[config.mk]
export PLATFORM = asap7
export DESIGN_NAME = sonar_scheduler
export DESIGN_NICKNAME = d
export VERILOG_FILES = /design/src/rtl/sonar_scheduler.sv
export SDC_FILE = /design/constraint.sdc
export NUM_CORES = 1
export LEC_CHECK = 0
export BUFFER_PORTS_ARGS = -buffer_cell BUFx2_ASAP7_75t_R
export CAP_MARGIN = 40
export CORE_MARGIN = 2
export CORE_UTILIZATION = 60
export CORNER = TC
export DETAILED_ROUTE_END_ITERATION = 7
export GPL_ROUTABILITY_DRIVEN = 0
export PLACE_DENSITY = 0.86
export SYNTH_ARGS = -nofsm -noshare
export SYNTH_HDL_FRONTEND = slang
export SYNTH_SLANG_ARGS = --single-unit
export TNS_END_PERCENT = 1
[constraint.sdc]
# times in ps, capacitances in fF
create_clock -name clk -period 910 [get_ports clk]
set_input_delay 45.5 -clock clk [delete_from_list [all_inputs] [get_ports clk]]
set_output_delay 45.5 -clock clk [all_outputs]
set_load 0.5 [all_outputs]
[src/rtl/sonar_scheduler.sv]
// rtl/sonar_scheduler.sv - round-robin HC-SR04 trigger/echo scheduler with a single result register
// Optional echo deglitch filter: define SONAR_SCHED_DEGLITCH_EN.
`timescale 1ns/1ps
module sonar_scheduler #(
    parameter int N_SENSORS     = 4,
    parameter int CLK_PER_US    = 40,
    parameter int TRIG_US       = 20,
    parameter int SLOT_US       = 15000,
    parameter int ECHO_START_US = 1000
) (
    input  logic                 clk,
    input  logic                 reset,
    input  logic                 enable,
    input  logic [N_SENSORS-1:0] sensor_en,
    input  logic [N_SENSORS-1:0] echo,
    output logic [N_SENSORS-1:0] trig,
    output logic                 res_valid,
    input  logic                 res_ready,
    output logic [2:0]           res_id,
    output logic [11:0]          res_us,
    output logic                 res_timeout,
    output logic                 res_overrun
);

    localparam int TW = (CLK_PER_US > 1) ? $clog2(CLK_PER_US) : 1;
    localparam int SW = $clog2(SLOT_US + 1);
    localparam logic [TW-1:0] TICK_LAST = TW'(CLK_PER_US - 1);
    localparam logic [SW-1:0] TRIG_LAST = SW'(TRIG_US - 1);
    localparam logic [SW-1:0] WAIT_LAST = SW'(TRIG_US + ECHO_START_US - 1);
    localparam logic [SW-1:0] SLOT_LAST = SW'(SLOT_US - 1);

    typedef enum logic [2:0] {IDLE, TRIG, WAIT_ECHO, MEASURE, HOLDOFF} state_t;

    state_t                 state_q, state_d;
    logic [TW-1:0]          tick_cnt;
    logic                   tick;
    logic [SW-1:0]          slot_cnt;
    logic [11:0]            meas_cnt;
    logic [2:0]             rr_id;
    logic [2:0]             next_id;
    logic                   found;
    logic [N_SENSORS-1:0]   echo_m, echo_s;
    logic                   echo_raw;
    logic                   echo_lvl;
    logic                   slot_start;
    logic                   report;
    logic [11:0]            rep_us;
    logic                   rep_to;
    logic                   meas_load1;
    logic                   meas_inc;

    // two-flop synchronizer on every raw echo pin
    always_ff @(posedge clk or posedge reset) begin
        if (reset) begin
            echo_m <= '0;
            echo_s <= '0;
        end else begin
            echo_m <= echo;
            echo_s <= echo_m;
        end
    end

    // microsecond tick: one-cycle pulse every CLK_PER_US clocks
    always_ff @(posedge clk or posedge reset) begin
        if (reset)
            tick_cnt <= '0;
        else if (tick)
            tick_cnt <= '0;
        else
            tick_cnt <= tick_cnt + TW'(1);
    end
    assign tick = (tick_cnt == TICK_LAST);

    // pick the selected channel's synchronized echo; other channels are ignored
    always_comb begin
        echo_raw = 1'b0;
        for (int i = 0; i < N_SENSORS; i++)
            if (rr_id == 3'(i))
                echo_raw = echo_s[i];
    end

`ifdef SONAR_SCHED_DEGLITCH_EN
    logic [1:0] hist;
    logic       filt_q;

    // level changes only once three consecutive tick samples agree
    assign echo_lvl = (echo_raw == hist[0] && echo_raw == hist[1]) ? echo_raw : filt_q;

    // tick-sampled history of the selected echo, cleared at each slot start
    always_ff @(posedge clk or posedge reset) begin
        if (reset) begin
            hist   <= '0;
            filt_q <= 1'b0;
        end else if (slot_start) begin
            hist   <= '0;
            filt_q <= 1'b0;
        end else if (tick) begin
            hist   <= {hist[0], echo_raw};
            filt_q <= echo_lvl;
        end
    end
`else
    assign echo_lvl = echo_raw;
`endif

    // round-robin: first enabled channel strictly after rr_id, wrapping
    always_comb begin
        next_id = rr_id;
        found   = 1'b0;
        for (int i = 0; i < N_SENSORS; i++)
            if (!found && sensor_en[i] && (3'(i) > rr_id)) begin
                next_id = 3'(i);
                found   = 1'b1;
            end
        for (int i = 0; i < N_SENSORS; i++)
            if (!found && sensor_en[i]) begin
                next_id = 3'(i);
                found   = 1'b1;
            end
    end

    // state register
    always_ff @(posedge clk or posedge reset) begin
        if (reset)
            state_q <= IDLE;
        else
            state_q <= state_d;
    end

    // next-state and per-tick control; everything advances only on tick
    always_comb begin
        state_d    = state_q;
        slot_start = 1'b0;
        report     = 1'b0;
        rep_us     = 12'd0;
        rep_to     = 1'b0;
        meas_load1 = 1'b0;
        meas_inc   = 1'b0;
        if (tick) begin
            case (state_q)
                IDLE: begin
                    if (enable && (|sensor_en)) begin
                        state_d    = TRIG;
                        slot_start = 1'b1;
                    end
                end
                TRIG: begin
                    if (slot_cnt == TRIG_LAST)
                        state_d = WAIT_ECHO;
                end
                WAIT_ECHO: begin
                    if (echo_lvl) begin
                        state_d    = MEASURE;
                        meas_load1 = 1'b1;
                    end else if (slot_cnt == WAIT_LAST) begin
                        report  = 1'b1;
                        rep_to  = 1'b1;
                        state_d = HOLDOFF;
                    end
                end
                MEASURE: begin
                    if (!echo_lvl) begin
                        report  = 1'b1;
                        rep_us  = meas_cnt;
                        state_d = HOLDOFF;
                    end else if (meas_cnt == 12'd4094) begin
                        report  = 1'b1;
                        rep_us  = 12'd4095;
                        rep_to  = 1'b1;
                        state_d = HOLDOFF;
                    end else begin
                        meas_inc = 1'b1;
                    end
                end
                HOLDOFF: begin
                    if (slot_cnt == SLOT_LAST) begin
                        if (enable && (|sensor_en)) begin
                            state_d    = TRIG;
                            slot_start = 1'b1;
                        end else begin
                            state_d = IDLE;
                        end
                    end
                end
                default: state_d = IDLE;
            endcase
        end
    end

    // slot counter measured from trig rise, plus channel pointer latched at slot start
    always_ff @(posedge clk or posedge reset) begin
        if (reset) begin
            slot_cnt <= '0;
            rr_id    <= 3'(N_SENSORS - 1);
        end else if (slot_start) begin
            slot_cnt <= '0;
            rr_id    <= next_id;
        end else if (tick) begin
            if (state_d == IDLE)
                slot_cnt <= '0;
            else
                slot_cnt <= slot_cnt + SW'(1);
        end
    end

    // echo high-time counter in microseconds
    always_ff @(posedge clk or posedge reset) begin
        if (reset)
            meas_cnt <= 12'd0;
        else if (meas_load1)
            meas_cnt <= 12'd1;
        else if (meas_inc)
            meas_cnt <= meas_cnt + 12'd1;
    end

    // trigger pin of the selected channel is high only in TRIG
    always_comb begin
        trig = '0;
        for (int i = 0; i < N_SENSORS; i++)
            trig[i] = (state_q == TRIG) && (rr_id == 3'(i));
    end

    // result register: a new report overwrites, flagging overrun unless accepted this cycle
    always_ff @(posedge clk or posedge reset) begin
        if (reset) begin
            res_valid   <= 1'b0;
            res_id      <= 3'd0;
            res_us      <= 12'd0;
            res_timeout <= 1'b0;
            res_overrun <= 1'b0;
        end else begin
            res_overrun <= report && res_valid && !res_ready;
            if (report) begin
                res_valid   <= 1'b1;
                res_id      <= rr_id;
                res_us      <= rep_us;
                res_timeout <= rep_to;
            end else if (res_valid && res_ready) begin
                res_valid <= 1'b0;
            end
        end
    end

endmodule
# Yosys cells after proc, flatten, opt, wreduce, memory -nomap -nowiden

Index checks and enable logic that the tools add are counted.

$add $sub $neg: 3
$lt $le $gt $ge: 3
Equal/unequal tests: 12
Mux-type cells: 59
Reduce and logical (&&, ||, !) cells: 33

Operator list:

| cell                  | count |
|---|---|
| $mux 12               | 6 |
| $mux 3                | 15 |
| $mux 14               | 3 |
| $mux 1                | 30 |
| $logic_and 1x1->1     | 17 |
| $pmux 3 s5            | 1 |
| $add 14x1->14 const B | 1 |
| $eq 14x10->1 const B  | 1 |
| $eq 14x14->1 const B  | 1 |
| $eq 14x5->1 const B   | 1 |
| $add 12x1->12 const B | 1 |
| $eq 12x12->1 const B  | 1 |
| $eq 3x2->1 const B    | 4 |
| $logic_not 3->1       | 3 |
| $logic_not 1->1       | 7 |
| $reduce_bool 7->1     | 1 |
| $add 6x1->6 const B   | 1 |
| $eq 3x1->1 const B    | 2 |
| $eq 6x6->1 const B    | 1 |
| $gt 2x3->1 const A    | 2 |
| $mux 6                | 1 |
| $pmux 1 s2            | 3 |
| $reduce_bool 2->1     | 3 |
| $reduce_or 4->1       | 1 |
| other kinds (3)       | 3 |

Bits in registers: 64
Input bits: 12
Logic and storage cells: 122

# Logic depth before layout (Yosys ltp)

Gate-level depths: netlist (run 1).

Depth after elaboration: 24
Gate-level depth with buffers: 8
Gate-level depth less buffers: 6

# Worst setup path before layout (run 1)

Ideal clock, no wire load.

Path type: reg-to-reg
From: register meas_cnt[1]
To: register slot_cnt[13]
Setup time: 8.4 ps
Arrival: 339.6 ps
Setup slack: 562.0 ps
Cell stages (with the launch flop): 8
Path buffers: 1
Cell sequence: DFFASRHQNx1 > OR4x1 > OR5x1 > OA221x2 > AND2x4 > OR4x2 > BUFx6f > AO21x2

Word-level cells in the longest chain between the ends: 9

Ends and longest elaborated chain:

| item                   | line | RTL |
|---|---|---|
| start, declared        | 38   | `logic [11:0] meas_cnt;` |
| start signal, assigned | 213  | `meas_cnt <= meas_cnt + 12'd1;` |
| $eq 12x12->1           | 166  | `end else if (meas_cnt == 12'd4094) begin` |
| $mux 3                 | 166  |  |
| $mux 3                 | 162  | `if (!echo_lvl) begin` |
| $pmux 3 s5             | 140  | `case (state_q)` |
| $mux 3                 | 139  | `if (tick) begin` |
| $logic_not 3->1        | 199  | `if (state_d == IDLE)` |
| $mux 14                | 199  |  |
| $mux 14                | 198  | `end else if (tick) begin` |
| $mux 14                | 195  | `end else if (slot_start) begin` |
| end signal, assigned   | 202  | `slot_cnt <= slot_cnt + SW'(1);` |
| end, declared          | 37   | `logic [SW-1:0] slot_cnt;` |

Every way passes these cells. The select of a mux whose other input is x is not followed.
A chain may end at the register's enable or synchronous reset.

# Worst setup path after layout (run 1)

From: register rr_id[0]
To: register slot_cnt[0]

Word-level cells in the longest chain between the ends: 12

Ends and longest elaborated chain:

| item                      | line     | RTL |
|---|---|---|
| start, declared           | 39       | `logic [2:0] rr_id;` |
| start signal, assigned    | 194      | `rr_id <= 3'(N_SENSORS - 1);` |
| start signal, assigned    | 197      | `rr_id <= next_id;` |
| $logic_not 3->1           | 78       | `if (rr_id == 3'(i))` |
| $mux 1 (3 in a row)       | 78       |  |
| $mux 1 *                  | 78       |  |
| $mux 3 (on tied branches) | 162, 152 |  |
| $pmux 3 s5 *              | 140      |  |
| $mux 3 *                  | 139      |  |
| $logic_not 3->1 *         | 199      |  |
| $mux 14 *                 | 199      |  |
| $mux 14 *                 | 198      |  |
| $mux 14 *                 | 195      |  |

Every way passes the cells marked *; elsewhere a longest branch is shown, timed or not. The select of a mux whose other input is x is not followed.

==> results of run 1 <==
==> per-layer routing <==
metal	wire, um	vias to the layer above	part of all wire [%]
M1	-	1393	-
M2	319	1990	35
M3	480	247	52
M4	97	30	11
M5	22	0	2.4
M6	0	0	0
M7	0	-	0
==> final cells by class <==
cell class                      instances  area (um^2)  area share (%)
Tie cell                               63         2.76            4.62
Inverter                               60         2.64            4.43
Tap cell                               66         1.92            3.23
Clock inverter                          4        0.350           0.587
Timing Repair Buffer                   44         3.54            5.94
Multi-Input combinational cell        228         23.8            39.9
Sequential cell                        62         23.5            39.4
Clock buffer                           12         1.11            1.86
==> how the worst max path moves through the flow <==
stage	slack (ps)	end
2_1_floorplan	562	slot_cnt[13]
3_3_place_gp	461	slot_cnt[0]
3_5_place_dp	448	slot_cnt[0]
4_1_cts	445	slot_cnt[0]
5_1_grt	432	slot_cnt[0]
6_report	449	slot_cnt[0]
==> flip-flops by register name (all words and copies together), names as in the netlist <==
signal	count
echo_m	4
echo_s	4
meas_cnt	12
res_id	2
res_overrun	1
res_timeout	1
res_us	12
res_valid	1
rr_id	2
slot_cnt	14
state_q	3
tick_cnt	6
==> metrics by stage <==
step                utilization, %  hold WS (ps)
detailed placement            70.3          46.9
global placement              69.8          46.8
CTS                           72.9          8.56
floorplan                        -          35.1
finish                        72.9          8.36
global route                  72.9          5.48
==> critical path, delay by kind of cell, from the launching register on <==
kind / cells / cell delay, ps
AOI/OAI and AO/OA: 3 / 189
DFF: 1 / 103
and+or+nand+nor: 3 / 164
==> kinds of logic (layout without fill, tap and decap cells) <==
group | after synthesis | count (layout) | synth area share, %
DFF | 62 | 62 | 45.9
and+or+nand+nor | 118 | 118 | 21.5
other | 2 | 63 | 0.171
AOI/OAI and AO/OA | 94 | 94 | 20.0
xor gates and xnor gates | 16 | 16 | 5.01
buffers and inverters | 75 | 120 | 7.41
==> timing repair <==
action                    CTS  global route
setup buffers               0             0
hold buffers                9             0
gates resized for setup     0             0
hold endpoints to repair    5             0
==> report_power, final <==
group	total, uW	leakage [uW]	switching (uW)	internal, uW
clock network	52.5	0.00164	31.2	21.4
registers	49.0	0.00928	0.923	48.1
logic	10.8	0.0353	7.07	3.64
==> cell usage in the layout, fill, tap and decap left out, drive strengths merged, types with 6 or more instances in the layout <==
cell	count
AND2	28
AND3	15
AND4	10
AO21	40
AO32	18
BUF	56
DFFASRHQN	62
INV	64
NAND2	16
NOR2	14
OA21	6
OAI21	14
OR2	9
OR3	11
OR4	8
TIEHI	62
XNOR2	14
==> metrics.md, run 1 <==
| Metric | Value |
|---|---|
| Overall Power | 112 uW |
| GR Util M4 | 1.89% |
| Fin worst setup slack | 449 ps |
| CP cell instances | NAND2x1 -> OA211x2 -> NOR2x1 -> AO22x1 -> OR4x2 -> AO221x2 |
| Syn_area_per_cell | 0.139 um^2 |
| Starting Density | 62.6% |
| Vias in the first global route | 3421 |
| Worst Tran Pin Value | 191 ps |
| First-pass GRT wire length | 1.54 mm |
| Pwr/cell area | 1880 nW/um^2 |
| Via-to-Cell Ratio | 6.79 |
| Fraction of registers with async set/reset | 100% |
| Crit path from | rr_id[0] |
| Most instantiated library cell after synthesis | DFFASRHQNx1 |
| Fin cells | 539 |
| Synth cell count leaders | DFFASRHQNx1 (62), INVx1 (60), AO21x1 (30), AND2x2 (27), AO32x1 (18) |
| Largest area contributor in the netlist | DFFASRHQNx1 |
| Setup slack, reg-to-reg | 449 ps |
| F_max | 2170 MHz |
| H-tree depth | 3 |
| Arrival @ worst endpoint | 523 ps |
| Slowest CP cell | AO22x1 |
| Cell variety after synth | 36 |
| Clk root buf | BUFx2 |
| CP Capture Type | flop |
| CTS clk-pin slew, worst paths | 34 ps |
| Lkg Pwr | 0.0463 uW |
| IR drop worst, VDD | 0.000729 V |
| Worst Skew | 6.44 ps |
| Grt total ovfl | 0 |
| Worst slew margin | 40.3% |
| Input/output buffers | 32 |
| Fillers | 415 |
| Synth Flop Type | DFFASRHQNx1 |
| Final-report setup violation count | 0 |
| Synth top area share | 45.9% |
| Routed length per instance | 1.71 um |
| RSZ-0062 raised after global routing | no |
| MaxCap Viol Count | 0 |
| Grt peak-use layer | M2 |
| Core area | 81.8 um^2 |
| R2R Path End | slot_cnt[0] |
| Synth-to-layout area growth | 16.5% |
| Reg2Reg Launch Point | rr_id[0] |
| WL final | 920 um |
| HP Class | in2async |
| DR iter-0 viols | 109 |
| Worst endpoint required time | 972 ps |
| Die Area | 175 um^2 |
| CTS tree | built |
| Fraction of layout instances using a drive strength above 1 | 28.8% |
| Yosys warns | 1 |
| Post-Synthesis Cells | 367 |
| Ant diodes | 0 |
| DR vias | 3660 |
| Fin Setup TNS | 0 ps |
| M2 GRT Util | 13.6% |
| Slowest stage delay, CP | 107 ps |
| Insertion delay to the later sink of the worst-skew pair | 64 ps |
| Yosys reg bits | 62 |
| Num CTS Buffers | 9 |
| Post-route cell area | 59.6 um^2 |
| DRC violations left | 0 |
| DP Worst Slack | 448 ps |
| Period minus WS final | 461 ps |
| Drt first pass iters | 4 |
| Mapped cell area | 51.2 um^2 |
| Sequential share of the synthesized area | 45.9% |
| Cell Rows | 33 |
| Die X | 13.2 um |
| Fin. max-slew vios | 0 |
| Worst setup SP type | flop |
| Die extent in y | 13.2 um |
| Layout net count | 480 |
| Crit Path Class | reg2reg |
| Antenna-violating nets left | 0 |
| Detail Placement HPWL | 684 um |
| Io pins | 34 |
| Placed Area | 57.5 um^2 |
| # placed instances | 514 |
| Most area-consuming cells after synthesis | DFFASRHQNx1 (46%), AO21x1 (5.1%), INVx1 (5.1%) |
| Max Root-Sink Buffers | 2 |
| Final Hold Fails | 0 |
| M3 Usage GRT | 13.6% |
| R2R cell count | 6 |
| CTS sink count | 62 |
| Largest net degree at the start of global routing | 35 |
| Tcrit/Tclk final | 50.6% |
| Gr usage total | 6.41% |
| Status | completed |
| Crit Path Max Fanout | 21 |
(Power assumes the default switching activity.)
==> run 2, diff against run 1 <==
--- a/config.mk
+++ b/config.mk
@@ -8,11 +8,11 @@
 export BUFFER_PORTS_ARGS = -buffer_cell BUFx2_ASAP7_75t_R
 export CAP_MARGIN = 40
 export CORE_MARGIN = 2
-export CORE_UTILIZATION = 60
+export CORE_UTILIZATION = 54
 export CORNER = TC
 export DETAILED_ROUTE_END_ITERATION = 7
 export GPL_ROUTABILITY_DRIVEN = 0
-export PLACE_DENSITY = 0.86
+export PLACE_DENSITY = 0.82
 export SYNTH_ARGS = -nofsm -noshare
 export SYNTH_HDL_FRONTEND = slang
 export SYNTH_SLANG_ARGS = --single-unit
==> constraint.sdc (replaced) <==
# times in ps, capacitances in fF
create_clock -name clk -period 390 [get_ports clk]
set_input_delay 19.5 -clock clk [delete_from_list [all_inputs] [get_ports clk]]
set_output_delay 19.5 -clock clk [all_outputs]
set_load 0.5 [all_outputs]
==> metrics.md, run 2 (synthesis gave the netlist of run 1 again) <==
| Metric | Value |
|---|---|
| Status | completed |
| Worst Tran Pin Value | 142 ps |
| Die extent in y | 13.7 um |
| Multi-input logic area | 23.8 um^2 |
| F_max | 2660 MHz |
| MaxCap Viol Count | 0 |
| Routed length per instance | 1.68 um |
| CTS clk-pin slew, worst paths | 33 ps |
| Worst setup SP type | flop |
| Finished Core Util | 67.1% |
| Period minus WS final | 375 ps |
| WL final | 947 um |
| HP Class | in2reg |
| DR vias | 3724 |
| CTS sink count | 62 |
| Drt first pass iters | 4 |
| CP delay by family, top | simple AND/OR/NAND/NOR gates |
| RSZ-0062 raised after global routing | no |
| Fillers | 498 |
| Cell Rows | 35 |
| # resized after CTS | 0 |
| Crit Path Max Fanout | 14 |
| Max Root-Sink Buffers | 2 |
| Slowest CP cell | DFFASRHQNx1 |
| Via-to-Cell Ratio | 6.59 |
| Worst endpoint required time | 447 ps |
| Synth-to-layout area growth | 19.7% |
| Clk root buf | BUFx2 |
| Commonest non-fill, non-tap cell in the layout | BUFx2 |
| Fin Setup TNS | 0 ps |
| First-pass GRT wire length | 1.57 mm |
| Fin worst setup slack | 14.6 ps |
| Insertion delay to the later sink of the worst-skew pair | 63 ps |
| DRC violations left | 0 |
| Antenna-violating nets left | 0 |
| Arrival @ worst endpoint | 432 ps |
| Crit Path Class | reg2reg |
| Fraction of layout instances using a drive strength above 1 | 31.9% |
| Vias in the first global route | 3429 |
| Commonest cells after routing, fill and taps aside | BUFx2 (63), DFFASRHQNx1 (62), TIEHIx1 (62) |
| Layout net count | 502 |
| H-tree depth | 3 |
| Detail Placement HPWL | 698 um |
| Pwr/cell area | 4350 nW/um^2 |
| Worst Skew | 6.60 ps |
| DR iter-0 viols | 158 |
| IR drop worst, VDD | 0.00187 V |
| Grt total ovfl | 0 |
| Ant diodes | 0 |
| Io pins | 34 |
| Buf/Inv on CP | 0 |
| Largest net degree at the start of global routing | 33 |
| Setup slack, reg-to-reg | 15 ps |
| CP Capture Type | flop |
| Largest register FFs | 14 |
| Worst slew margin | 55.6% |
| Die X | 13.7 um |
| Fin. max-slew vios | 0 |
| Final-report setup violation count | 0 |
| Core area | 91.3 um^2 |
| DP Worst Slack | 26.3 ps |
| Register area | 23.5 um^2 |
| Num CTS Buffers | 9 |
| CTS tree | built |
| Gr usage total | 6.15% |
| Top Registers | slot_cnt (14), meas_cnt (12), res_us (12) |
| Slowest stage delay, CP | 78 ps |
| Starting Density | 56.0% |
| Reg with most FFs | slot_cnt |
| Lkg Pwr | 0.0486 uW |
| Final Hold Fails | 0 |
| Input/output buffers | 32 |
| Die Area | 189 um^2 |
| Tcrit/Tclk final | 96.3% |
| CP cell instances | OR4x1 -> OR5x1 -> OA221x2 -> AND2x4 -> OR4x2 -> AO221x2 |
-- run 2: path summary, 6_finish.rpt --
check	from	end	depth (start not counted)
setup / recovery	meas_cnt[5]	slot_cnt[0]	6
hold / removal	res_ready	res_overrun	5
setup reg to reg	meas_cnt[5]	slot_cnt[0]	6
hold reg to reg	echo_m[2]	echo_s[2]	1
max in group asynchronous	reset	slot_cnt[12]	5
min in group asynchronous	reset	tick_cnt[3]	4
-- run 2: cell type report --
| cell class | count | area share (%) |
|---|---|---|
| Multi-Input combinational cell | 228 | 38.9 |
| Tie cell | 63 | 4.50 |
| Clock inverter | 2 | 0.262 |
| Clock buffer | 14 | 2.21 |
| Sequential cell | 62 | 38.4 |
| Inverter | 60 | 4.31 |
| Timing Repair Buffer | 66 | 8.18 |
| Tap cell | 70 | 3.33 |
-- run 2: per-stage QoR --
step	instances	instance area, um^2	hold slack [ps]	power, uW
after CTS	561	61.0	1.71	267
after global placement	529	58.3	25.0	142
after global routing	565	61.3	0.105	278
final	565	61.3	4.52	267
after detailed placement	529	58.3	25.0	142
after floorplan	428	53.9	9.12	136
-- run 2: worst min-delay path, delay by kind of cell --
kind,cells,cell delay (ps)
AND/OR/NAND/NOR,1,15
buffers and inverters,4,51
-- run 2: timing repair --
action | 4_1_cts | 5_1_grt
endpoints found under the hold margin | 34 | 4
hold buffers | 16 | 4
setup buffers | 0 | 0
-- run 2: routing by layer --
metal  global-route usage [%]  wire [um]  vias to the layer above
M3                       13.0        493                      216
M4                       1.87         83                       19
M5                       1.37         15                        0
M2                       13.6        354                     2052
M6                          0          0                        0
M7                          0          0                        -
M1                          -          -                     1437
-- run 2: report_power, final --
part	switching [uW]	internal (uW)
logic	17.7	9.95
registers	1.60	112
clock network	67.1	57.9
total	86.5	180
==> run 3, diff against run 2 <==
--- a/config.mk
+++ b/config.mk
@@ -13,6 +13,7 @@
 export DETAILED_ROUTE_END_ITERATION = 7
 export GPL_ROUTABILITY_DRIVEN = 0
 export PLACE_DENSITY = 0.82
+export REMOVE_ABC_BUFFERS = 1
 export SYNTH_ARGS = -nofsm -noshare
 export SYNTH_HDL_FRONTEND = slang
 export SYNTH_SLANG_ARGS = --single-unit
==> metrics.md, run 3 (synthesis gave the netlist of run 1 again) <==
| Metric | Value |
|---|---|
| F_max | 2630 MHz |
| RSZ-0062 raised after global routing | no |
| Synth-to-layout area growth | 19.8% |
| R2R Path End | slot_cnt[0] |
| Post-route cell area | 61.3 um^2 |
| Fin. max-slew vios | 0 |
| Drt first pass iters | 2 |
| # resized after CTS | 0 |
| Setup slack, reg-to-reg | 10 ps |
| DRC violations left | 0 |
| Final Hold Fails | 0 |
| DR vias | 3733 |
| Crit Path Max Fanout | 14 |
| Worst endpoint required time | 447 ps |
| Io pins | 34 |
| DR iter-0 viols | 130 |
| Worst Tran Pin Value | 118 ps |
| IR drop worst, VDD | 0.00224 V |
| Largest register FFs | 14 |
| Pwr/cell area | 4330 nW/um^2 |
| Die extent in y | 13.7 um |
| Cell Rows | 35 |
| Worst slew margin | 63.2% |
| Ant diodes | 0 |
| Detail Placement HPWL | 696 um |
| Clk root buf | BUFx2 |
| Worst Skew | 7.34 ps |
| CTS sink count | 62 |
| Die Area | 189 um^2 |
| Routed length per instance | 1.69 um |
| Die X | 13.7 um |
| Largest net degree at the start of global routing | 29 |
| Insertion delay to the later sink of the worst-skew pair | 65 ps |
| Vias in the first global route | 3349 |
| WL final | 955 um |
| Crit path to | slot_cnt[0] |
| CTS clk-pin slew, worst paths | 37 ps |
| First-pass GRT wire length | 1.57 mm |
| Placed Area | 58.3 um^2 |
| Via-to-Cell Ratio | 6.60 |
| Commonest cells after routing, fill and taps aside | BUFx2 (63), DFFASRHQNx1 (62), TIEHIx1 (62) |
| Layout net count | 503 |
| Max Root-Sink Buffers | 2 |
| Worst setup SP type | flop |
| Overall Power | 265 uW |
| R2R cell count | 6 |
| HP Class | in2async |
| Arrival @ worst endpoint | 437 ps |
| Crit path from | meas_cnt[5] |
| H-tree depth | 3 |
| Reg2Reg Launch Point | meas_cnt[5] |
| Gr usage total | 6.08% |
| Lkg Pwr | 0.0485 uW |
| Fraction of layout instances using a drive strength above 1 | 32.1% |
| CTS tree | built |
| Post-CTS Setup Repair Bufs | 0 |
| Num CTS Buffers | 9 |
| MaxCap Viol Count | 0 |
| Grt total ovfl | 0 |
| Reg with most FFs | slot_cnt |
| Top Registers | slot_cnt (14), meas_cnt (12), res_us (12) |
| Input/output buffers | 32 |
| Tcrit/Tclk final | 97.3% |
| Starting Density | 56.0% |
| Period minus WS final | 380 ps |
| Antenna-violating nets left | 0 |
| Status | completed |
| Core area | 91.3 um^2 |
| Final-report setup violation count | 0 |
| CP Capture Type | flop |
| Commonest non-fill, non-tap cell in the layout | BUFx2 |
| Crit Path Class | reg2reg |
[run 3: through the flow]
stage	util, %	setup WS, ps	hold WS (ps)	instances	setup TNS (ps)
6_report	67.1	10.5	7.61	566	0
5_1_grt	67.1	3.45	5.45	566	0
4_1_cts	66.9	15.0	0.117	563	0
3_5_place_dp	63.8	26.4	25.0	529	0
3_3_place_gp	63.8	32.0	25.0	529	0
2_1_floorplan	-	-27.5	9.12	413	-271
[run 3: area by class of cell]
type	instances	area (um^2)
Clock buffer	12	1.14
Clock inverter	4	0.335
Inverter	60	2.64
Fill cell	437	30.0
Tie cell	63	2.76
Multi-Input combinational cell	228	23.8
Tap cell	70	2.04
Sequential cell	62	23.5
Timing Repair Buffer	67	5.09
[run 3: report_power, final]
part           switching [uW]  leakage [uW]  internal [uW]  total (uW)
Clock                    71.3       0.00168           51.8         123
Combinational            17.7        0.0375           10.3        28.0
Sequential               1.95       0.00928            112         114
Total                    91.0        0.0485            174         265
[run 3: worst min-delay path by stage]
stage,endpoint,startpoint,slack (ps),depth (start not counted)
floorplan,echo_m[0],echo[0],9,0
global placement,echo_m[2],echo[2],25,1
detailed placement,echo_m[0],echo[0],25,1
CTS,echo_m[2],echo[2],0.1,4
global route,tick_cnt[2],reset,5,4
finish,tick_cnt[2],reset,8,4
[run 3: timing repair]
action | CTS | global route
endpoints found under the setup margin | 0 | 0
hold buffers | 18 | 3
endpoints found under the hold margin | 29 | 3
[run 3: layer usage]
metal	global-route usage, %	up-vias	wire length (um)
M7	0	-	0
M6	0	0	0
M5	1.20	0	12
M4	2.22	24	93
M3	12.2	226	484
M2	13.9	2044	364
M1	-	1439	-
[run 3: critical path, cell delays in order (launching register included)]
cell	delay (ps)
DFFASRHQNx1	80
OR4x1	43
OR5x1	57
OA221x2	46
AND2x4	29
OR4x2	68
AO221x2	45
